## src/rtl/ifetch_line_buffer.sv

```systemverilog
// Single-line instruction buffer: serves 32-bit words to fetch from one cached
// line and refills that line over the start/rdy instruction-memory protocol.
module ifetch_line_buffer #(
    parameter int ADDR_WIDTH = 32,
    parameter int LINE_BYTES = 16,
    parameter int CNT_WIDTH  = 16
) (
    input  logic                    clk,
    input  logic                    reset,
    input  logic [ADDR_WIDTH-1:0]   pc,
    input  logic                    pc_valid,
    input  logic                    flush,
    output logic [31:0]             instr,
    output logic                    instr_valid,
    output logic                    misaligned,
    output logic                    busy,
    output logic [CNT_WIDTH-1:0]    miss_count,
    output logic                    imem_read_start,
    output logic [ADDR_WIDTH-1:0]   imem_read_addr,
    input  logic [LINE_BYTES*8-1:0] imem_read_data,
    input  logic                    imem_read_rdy
);
    localparam int OFF_W  = $clog2(LINE_BYTES);
    localparam int TAG_W  = ADDR_WIDTH - OFF_W;
    localparam int LINE_W = LINE_BYTES * 8;

    typedef enum logic [1:0] {IDLE, REQ, DRAIN} state_e;

    state_e                state_q, state_d;
    logic                  line_valid_q, line_valid_d;
    logic [TAG_W-1:0]      tag_q, tag_d;
    logic [LINE_W-1:0]     line_q, line_d;
    logic [31:0]           instr_q, instr_d;
    logic                  instr_valid_q, instr_valid_d;
    logic                  misaligned_q, misaligned_d;
    logic                  start_q, start_d;
    logic [ADDR_WIDTH-1:0] addr_q, addr_d;
    logic [CNT_WIDTH-1:0]  cnt_q, cnt_d;

    logic [TAG_W-1:0]      pc_tag;
    logic                  hit;

    // Little-endian word pick: word k occupies bits [32k+31:32k] of the line.
    function automatic logic [31:0] sel_word(input logic [LINE_W-1:0]     l,
                                             input logic [ADDR_WIDTH-1:0] a);
        logic [ADDR_WIDTH-1:0] widx;
        logic [LINE_W-1:0]     sh;
        widx = (a & ADDR_WIDTH'(LINE_BYTES - 1)) >> 2;
        sh   = l >> {widx, 5'b0};
        return sh[31:0];
    endfunction

    assign pc_tag = pc[ADDR_WIDTH-1:OFF_W];
    assign hit    = line_valid_q && (tag_q == pc_tag);

    always_comb begin
        state_d       = state_q;
        line_valid_d  = line_valid_q;
        tag_d         = tag_q;
        line_d        = line_q;
        instr_d       = instr_q;
        instr_valid_d = 1'b0;
        misaligned_d  = 1'b0;
        start_d       = start_q;
        addr_d        = addr_q;
        cnt_d         = cnt_q;
        case (state_q)
            IDLE: begin
                if (flush) begin
                    line_valid_d = 1'b0;
                end else if (pc_valid) begin
                    if (pc[1:0] != 2'b00) begin
                        misaligned_d = 1'b1;
                    end else if (hit) begin
                        instr_d       = sel_word(line_q, pc);
                        instr_valid_d = 1'b1;
                    end else begin
                        start_d = 1'b1;
                        addr_d  = {pc_tag, {OFF_W{1'b0}}};
                        if (cnt_q != '1) cnt_d = cnt_q + 1'b1;
                        state_d = REQ;
                    end
                end
            end
            REQ: begin
                if (imem_read_rdy) begin
                    start_d = 1'b0;
                    state_d = IDLE;
                    if (flush) begin
                        line_valid_d = 1'b0;
                    end else begin
                        // Tag from the issued address; word from the pc seen now.
                        line_d        = imem_read_data;
                        tag_d         = addr_q[ADDR_WIDTH-1:OFF_W];
                        line_valid_d  = 1'b1;
                        instr_d       = sel_word(imem_read_data, pc);
                        instr_valid_d = 1'b1;
                    end
                end else if (flush) begin
                    line_valid_d = 1'b0;
                    state_d      = DRAIN;
                end
            end
            DRAIN: begin
                if (imem_read_rdy) begin
                    start_d      = 1'b0;
                    line_valid_d = 1'b0;
                    state_d      = IDLE;
                end
            end
            default: state_d = IDLE;
        endcase
    end

    always_ff @(posedge clk or negedge reset) begin
        if (!reset) begin
            state_q       <= IDLE;
            line_valid_q  <= 1'b0;
            tag_q         <= '0;
            line_q        <= '0;
            instr_q       <= '0;
            instr_valid_q <= 1'b0;
            misaligned_q  <= 1'b0;
            start_q       <= 1'b0;
            addr_q        <= '0;
            cnt_q         <= '0;
        end else begin
            state_q       <= state_d;
            line_valid_q  <= line_valid_d;
            tag_q         <= tag_d;
            line_q        <= line_d;
            instr_q       <= instr_d;
            instr_valid_q <= instr_valid_d;
            misaligned_q  <= misaligned_d;
            start_q       <= start_d;
            addr_q        <= addr_d;
            cnt_q         <= cnt_d;
        end
    end

    assign instr           = instr_q;
    assign instr_valid     = instr_valid_q;
    assign misaligned      = misaligned_q;
    assign busy            = (state_q != IDLE);
    assign miss_count      = cnt_q;
    assign imem_read_start = start_q;
    assign imem_read_addr  = addr_q;
endmodule

```

## config.mk

```make
export PLATFORM = asap7
export DESIGN_NAME = ifetch_line_buffer
export DESIGN_NICKNAME = d
export VERILOG_FILES = /design/src/rtl/ifetch_line_buffer.sv
export SDC_FILE = /design/constraint.sdc
export NUM_CORES = 1
export LEC_CHECK = 0
export ABC_AREA = 1
export CAP_MARGIN = 20
export CORE_MARGIN = 1
export CORE_UTILIZATION = 65
export CORNER = BC
export CTS_CLUSTER_SIZE = 25
export DETAILED_ROUTE_END_ITERATION = 8
export DONT_BUFFER_PORTS = 1
export HOLD_SLACK_MARGIN = 5.0
export PLACE_DENSITY = 0.81
export SKIP_LAST_GASP = 1
export SLEW_MARGIN = 10
export SYNTH_ARGS = -nofsm -noshare
export SYNTH_HDL_FRONTEND = slang
export SYNTH_SLANG_ARGS = --single-unit
```

## constraint.sdc

```tcl
# times in ps, capacitances in fF
create_clock -name clk -period 360 [get_ports clk]
set_input_delay 72 -clock clk [delete_from_list [all_inputs] [get_ports clk]]
set_output_delay 72 -clock clk [all_outputs]
set_load 10 [all_outputs]
```

==> results.tsv, run 1 <==
stage	metric	value	unit
cells_and_area	n_antenna_cell	0	
drt	drc	0	
cts	cts_tree	done	
cts	cts_root_buf	BUFx4	
drt	drtIter0Drc	408	
synth	synth_cell_types	37	
worst_hold_path	hold_path.class	primary input to register	
grt	grt_usage	14.0	%
status	status	finished, final reports clean	
floorplanning	die_w	19.8	um
synth	netlist_instances	1455	
grt	grt_pass1_vias	13630	
critical_path	required	418	ps
placement	numPortBuffers	0	
sta	whs	9.73	ps
grt	overflow	0	
synth	synth_seq_cells	238	
sta	timing.final.crit_period	295	ps
cts	insertion_delay	74	ps
job	cap_violations	0	
placement	routabilityCongestion	0.587	
drt	drt_pass1_iterations	4	
synth	yosysWarnings	1	
cells_and_area	instances_no_fill	1939	
cts	clkTransAtPathRegs	12	ps
floorplanning	die_area	394	um^2
cells_and_area	drive_gt1_share	22.2	%
sta	worst_pin_slew	193	ps
floorplanning	initial_utilization	66.4	%
critical_path	critPathMaxFanout	34	
pwr	ir_drop	3.77	mV
sta	timing.slew.headroom	39.5	%
sta	skew	6.50	ps
sta	rsz0062_at_grt	false	
floorplanning	rows	65	
critical_path	cp.arrival	354	ps
pwr	leakagePower	110	nW
pwr	power	3.39	mW
synth	syn_avg_cell_area	0.142	um^2
sta	hold_viol_final	0	
cts	cts_sinks	238	
sta	tns	0	ps
cells_and_area	n_fill_cell	1571	
placement	dp_hpwl	2840	um
critical_path	end_kind	register	
floorplanning	coreArea	312	um^2
critical_path	worstSetupPathType	register to register	
synth	netlist_area	207	um^2
drt	drt-total-wl	4610	um
synth	yosysSeqAreaShare	43.6	%
cts	htree_levels	1	
cts	cts_made_buffers	27	
cells_and_area	nets	1959	
critical_path	cp-start-kind	register	
floorplanning	pin_count	249	
drt	num_vias	14678	
grt	grt_pass1_wl	7070	um
floorplanning	dieHeight	19.8	um
drt	vias_per_cell	7.57	
drt	ant_nets	0	
cts	clock_path_buffers	3	
cells_and_area	area_delta_synth_final	12.8	%
drt	wl_per_cell	2.38	um
grt	grt_max_degree	239	
pwr	power-per-cell-area	14500	nW/um^2
sta	report.final.slew_viol_count	0	
sta	min_period_over_period	82.0	%
sta	setup_violations	0	
sta	max_freq	3.39	GHz
placement	post-place-cells	1733	
[repair_timing]
action | in CTS | in global routing
hold buffers | 158 | 2
hold endpoints to repair | 395 | 12
setup buffers | 0 | 0
[path summary, 6_finish.rpt]
check	startpoint	to	slack, ps	cells after the start
setup / recovery	state_q[1]$_DFFE_PN0P_	imem_read_start$_DFFE_PN0P_	65	7
hold / removal	imem_read_data[121]	line_q[121]$_DFFE_PN0P_	10	2
setup reg to reg	state_q[1]$_DFFE_PN0P_	imem_read_start$_DFFE_PN0P_	65	7
hold reg to reg	imem_read_addr[18]$_DFFE_PN0P_	imem_read_addr[18]$_DFFE_PN0P_	38	1
max in group asynchronous	reset	instr[14]$_DFFE_PN0P_	227	3
min in group asynchronous	reset	imem_read_addr[19]$_DFFE_PN0P_	12	2
[Yosys cell counts]
| master | count | area, um^2 |
|---|---|---|
| AND2x2 | 36 | 3.15 |
| AND2x4 | 1 | 0.146 |
| AND3x1 | 5 | 0.437 |
| AND5x1 | 1 | 0.117 |
| AO21x1 | 352 | 30.8 |
| AOI21x1 | 36 | 4.20 |
| AOI221x1 | 1 | 0.204 |
| BUFx12f | 3 | 0.787 |
| BUFx2 | 85 | 6.20 |
| BUFx3 | 8 | 0.700 |
| BUFx4f | 2 | 0.233 |
| BUFx5 | 3 | 0.350 |
| BUFx6f | 7 | 1.02 |
| DFFASRHQNx1 | 238 | 90.2 |
| INVx1 | 94 | 4.11 |
| INVx2 | 7 | 0.408 |
| INVx3 | 1 | 0.0729 |
| INVx6 | 1 | 0.117 |
| NAND2x1 | 92 | 8.05 |
| NAND2x2 | 6 | 0.875 |
| NAND3x1 | 17 | 2.73 |
| NAND3x2 | 22 | 6.42 |
| NOR2x1 | 198 | 17.3 |
| NOR2x2 | 4 | 0.583 |
| NOR3x1 | 1 | 0.160 |
| NOR3x2 | 1 | 0.292 |
| OA211x2 | 2 | 0.233 |
| OA21x2 | 66 | 6.74 |
| OAI21x1 | 131 | 15.3 |
| OAI22x1 | 2 | 0.292 |
| OR2x2 | 1 | 0.0875 |
| OR3x2 | 1 | 0.102 |
| TIEHIx1 | 1 | 0.0437 |
| TIELOx1 | 1 | 0.0437 |
| XNOR2x2 | 2 | 0.321 |
| XOR2x1 | 1 | 0.175 |
| XOR2x2 | 25 | 4.01 |
[cell families (layout without fill, tap and decap cells)]
group / after synthesis / count (layout) / synth area share [%]
compound gates: 590 / 590 / 27.9
other cells: 2 / 242 / 0.0423
flops: 238 / 238 / 43.6
simple gates: 386 / 386 / 19.5
xor+xnor: 28 / 28 / 2.18
buf+inv: 211 / 325 / 6.76
[critical path, cell delays in order, from the launching register on]
cell and delay, ps:
DFFASRHQNx1 50, INVx1 13, NOR2x1 13, BUFx3 40
INVx2 78, OA211x2 53, OAI21x1 11, OA21x2 16
[area by class of cell]
| cell class | instances | area (um^2) | area share, % |
|---|---|---|---|
| repair buffers | 178 | 14.6 | 6.27 |
| multi-input cells | 1004 | 103 | 44.1 |
| clock buffers | 44 | 6.62 | 2.84 |
| flip-flops and latches | 238 | 90.2 | 38.7 |
| well taps | 130 | 3.79 | 1.62 |
| inverters | 103 | 4.74 | 2.03 |
| tie cells | 242 | 10.6 | 4.53 |
[placed cells by master, fill, tap and decap left out, drive strengths merged]
master,count
AOI221,1
AND5,1
OR2,1
NAND2,98
OAI21,131
BUF,222
NOR2,202
AND2,37
INV,103
AO21,352
OA211,2
TIELO,4
OR3,1
NOR3,2
AOI21,36
XOR2,26
AND3,5
XNOR2,2
DFFASRHQN,238
TIEHI,238
OA21,66
NAND3,39
OAI22,2
[per-stage QoR]
stage | utilization (%) | setup WS, ps | cell area [um^2]
finish | 74.9 | 64.7 | 233
floorplan | - | 123 | 218
global placement | 68.8 | 70.7 | 214
CTS | 74.6 | 64.8 | 233
global route | 74.9 | 54.2 | 233
detailed placement | 68.8 | 69.5 | 214
[state kept, by name, summed over array words and instances, names as in the netlist]
signal	cells
imem_read_addr	28
imem_read_start	1
instr	32
instr_valid	1
line_q	128
line_valid_q	1
misaligned	1
miss_count	16
state_q	2
tag_q	28
[layer usage]
layer,vias to the layer above,GRT usage [%],routed length [um]
M4,207,5.42,792
M3,1340,27.7,2190
M6,0,0,0
M2,7904,32.0,1410
M1,5223,-,-
M5,4,3.79,221
M7,-,0,0
[power by group]
group / switching [mW] / leakage [nW] / total (mW) / internal, mW
logic: 0.644 / 77.2 / 1.15 / 0.508
clock network: 0.344 / 5.57 / 0.802 / 0.458
registers: 0.213 / 27.6 / 1.44 / 1.23
total: 1.20 / 110 / 3.39 / 2.19
Power figures use the tool's default switching activity.
==> run 2, diff against run 1 <==
--- a/config.mk
+++ b/config.mk
@@ -8,13 +8,13 @@
 export ABC_AREA = 1
 export CAP_MARGIN = 20
 export CORE_MARGIN = 1
-export CORE_UTILIZATION = 65
+export CORE_UTILIZATION = 58
 export CORNER = BC
 export CTS_CLUSTER_SIZE = 25
 export DETAILED_ROUTE_END_ITERATION = 8
 export DONT_BUFFER_PORTS = 1
 export HOLD_SLACK_MARGIN = 5.0
-export PLACE_DENSITY = 0.81
+export PLACE_DENSITY = 0.76
 export SKIP_LAST_GASP = 1
 export SLEW_MARGIN = 10
 export SYNTH_ARGS = -nofsm -noshare
==> constraint.sdc (replaced) <==
# times in ps, capacitances in fF
create_clock -name clk -period 270 [get_ports clk]
set_input_delay 54 -clock clk [delete_from_list [all_inputs] [get_ports clk]]
set_output_delay 54 -clock clk [all_outputs]
set_load 10 [all_outputs]
==> results.tsv, run 2 (synthesis gave the netlist of run 1 again) <==
stage	metric	value	unit	change
critical_path	reg2regPathDepth	13		+6
critical_path	rr_startpoint	tag_q[2]$_DFFE_PN0P_		
sta	max_freq	3.75	GHz	+11%
cells_and_area	n_antenna_cell	0		unchanged
cts	cts_sinks	238		unchanged
floorplanning	die_area	436	um^2	+11%
critical_path	required	340	ps	-79 ps
critical_path	end_kind	register		
drt	ant_nets	0		unchanged
cells_and_area	n_fill_cell	1508		-4.0%
sta	skew	6.64	ps	+0.140 ps
cells_and_area	top_register	line_q		
drt	drt_pass1_iterations	6		+2
pwr	sw_frac_of_total	34.4	%	-0.94 points
pwr	power.switching	1.76	mW	+46%
cells_and_area	nets	2316		+18%
drt	drtIter0Drc	436		+6.9%
cts	htree_levels	1		unchanged
status	status	finished, final reports clean		
cts	cts_root_buf	BUFx4		
floorplanning	dieHeight	20.9	um	+5.3%
placement	routabilityCongestion	0.558		-5.0%
critical_path	cp-start-kind	register		
drt	drc	0		unchanged
sta	rsz0062_at_grt	false		
placement	post-place-ws	34.6	ps	-34.9 ps
pwr	p_int	3.35	mW	+53%
pwr	power-per-cell-area	19500	nW/um^2	+34%
cts	insertion_delay	76	ps	+2 ps
floorplanning	pin_count	249		unchanged
cts	clock_path_buffers	3		unchanged
pwr	p_seq_share	37.8	%	-4.6 points
grt	overflow	0		unchanged
placement	numPortBuffers	0		unchanged
floorplanning	coreArea	351	um^2	+13%
worst_hold_path	hold_depth	4		+2
sta	worst_pin_slew	211	ps	+18.0 ps
drt	drt-total-wl	5420	um	+18%
drt	vias_per_cell	7.26		-4.1%
pwr	ir_drop	5.28	mV	+40%
job	cap_violations	0		unchanged
cells_and_area	finish.utilization	74.6	%	-0.21 points
cells_and_area	layout_common_cells	BUFx2, AO21x1, DFFASRHQNx1, TIEHIx1, NOR2x1		
critical_path	cp_slowest_cell	DFFASRHQNx1		
grt	grt_pass1_vias	14669		+7.6%
pwr	comb_power_share	37.4	%	+3.5 points
sta	whs	8.29	ps	-1.44 ps
cts	clkTransAtPathRegs	13	ps	about the same
critical_path	cp.arrival	336	ps	-17 ps
critical_path	critPathMaxStageDelay	55	ps	-23 ps
sta	setup_ws	3.47	ps	-61.2 ps
critical_path	r2r_setup_slack	3	ps	-61 ps
cts	cts_made_buffers	29		+7.4%
cells_and_area	drive_gt1_share	35.2	%	+13 points
grt	grt_max_degree	239		unchanged
sta	timing.final.crit_period	267	ps	-28.8 ps
grt	grt_pass1_wl	7660	um	+8.4%
drt	drt-m2-wl	1580	um	+12%
sta	timing.slew.headroom	33.9	%	-5.6 points
sta	setup_violations	0		unchanged
sta	tns	0	ps	unchanged
floorplanning	die_w	20.9	um	+5.3%
worst_hold_path	hold_path.class	primary input to register		
worst_hold_path	hold_end	instr[18]$_DFFE_PN0P_		
drt	m4WireLength	898	um	+13%
cells_and_area	layout_commonest_cell	BUFx2		
critical_path	worstReg2RegEnd	imem_read_addr[30]$_DFFE_PN0P_		
drt	wl_per_cell	2.34	um	-1.3%
cells_and_area	area_delta_synth_final	26.6	%	
sta	hold_viol_final	0		unchanged
critical_path	worstSetupPathType	register to register		
grt	grt_usage	13.5	%	-0.42 points
worst_hold_path	worstHoldStart	pc[2]		
drt	route.m3.wl	2690	um	+23%
cells_and_area	largest_reg_flops	128		unchanged
floorplanning	rows	69		+6.2%
critical_path	cp_cell_sequence	NAND2x1 > OAI21x1 > NOR2x1 > NAND2x1 > NOR2x1 > NAND2x2 > OAI21x1 > NOR2x2 > BUFx6f > NAND2x1 > BUFx2 > OAI21x1 > BUFx2		
pwr	clock_power_share	24.8	%	+1.2 points
sta	report.final.slew_viol_count	0		unchanged
pwr	leakagePower	132	nW	+19%
cts	cts_tree	done		
floorplanning	initial_utilization	59.0	%	-7.4 points
drt	num_vias	16775		+14%
placement	dp_hpwl	2940	um	+3.4%
critical_path	critPathMaxFanout	25		-26%
sta	min_period_over_period	98.7	%	+17 points
==> run 2: changes by cell type in the layout (fill, tap and decap cells not counted), sizes merged <==
cell	delta
BUF	+361
INV	+2
==> run 2: critical path, delay by kind of cell (launching register included) <==
family                 cells  cell delay, ps
and+or+nand+nor            7              94
DFF                        1              55
buffers and inverters      3              54
AOI/OAI and AO/OA          3              35
==> run 2: final cells by class <==
| class | instances | area, um^2 | share of cell area, % |
|---|---|---|---|
| clock buffers | 50 | 8.06 | 3.08 |
| clock inverters | 2 | 0.146 | 0.0556 |
| inverters | 103 | 4.74 | 1.81 |
| multi-input cells | 1004 | 103 | 39.2 |
| flip-flops and latches | 238 | 90.2 | 34.4 |
| well taps | 138 | 4.02 | 1.54 |
| tie cells | 242 | 10.6 | 4.04 |
| repair buffers | 533 | 41.5 | 15.8 |
==> run 2: timing repair <==
item,4_1_cts,5_1_grt
hold endpoints to repair,401,184
setup endpoints to repair,0,18
setup buffers,0,9
hold buffers,364,120
==> run 2: per-layer routing <==
layer | up-vias | share of wire (%) | global-route usage (%)
M6 | 0 | 0 | 0
M2 | 8939 | 29 | 30.8
M1 | 5948 | - | -
M4 | 232 | 17 | 4.57
M7 | - | 0 | 0
M3 | 1654 | 50 | 27.9
M5 | 2 | 4.6 | 3.05
==> run 2: how the worst max path moves through the flow <==
stage	start	endpoint	cells after the start
2_1_floorplan	miss_count[2]$_DFFE_PN0P_	miss_count[10]$_DFFE_PN0P_	9
3_3_place_gp	pc[25]	instr[16]$_DFFE_PN0P_	11
3_5_place_dp	miss_count[0]$_DFFE_PN0P_	miss_count[6]$_DFFE_PN0P_	8
4_1_cts	tag_q[27]$_DFFE_PN0P_	imem_read_addr[21]$_DFFE_PN0P_	14
5_1_grt	tag_q[27]$_DFFE_PN0P_	imem_read_addr[23]$_DFFE_PN0P_	14
6_report	tag_q[2]$_DFFE_PN0P_	imem_read_addr[30]$_DFFE_PN0P_	13
==> run 2: power by group through the flow <==
stage | clock network [mW] | registers [mW] | logic (mW)
6_report | 1.27 | 1.93 | 1.91
5_1_grt | 1.31 | 1.95 | 1.98
4_1_cts | 1.27 | 1.92 | 1.81
3_5_place_dp | 0 | 1.94 | 1.44
3_3_place_gp | 0 | 1.94 | 1.43
2_1_floorplan | 0 | 1.91 | 1.38
==> run 2: through the flow <==
step	instance area, um^2	total power, mW	std cells
final	262	5.11	2310
after global routing	262	5.24	2310
after global placement	217	3.37	1763
after floorplan	218	3.29	1695
after CTS	252	5.00	2179
after detailed placement	217	3.39	1763
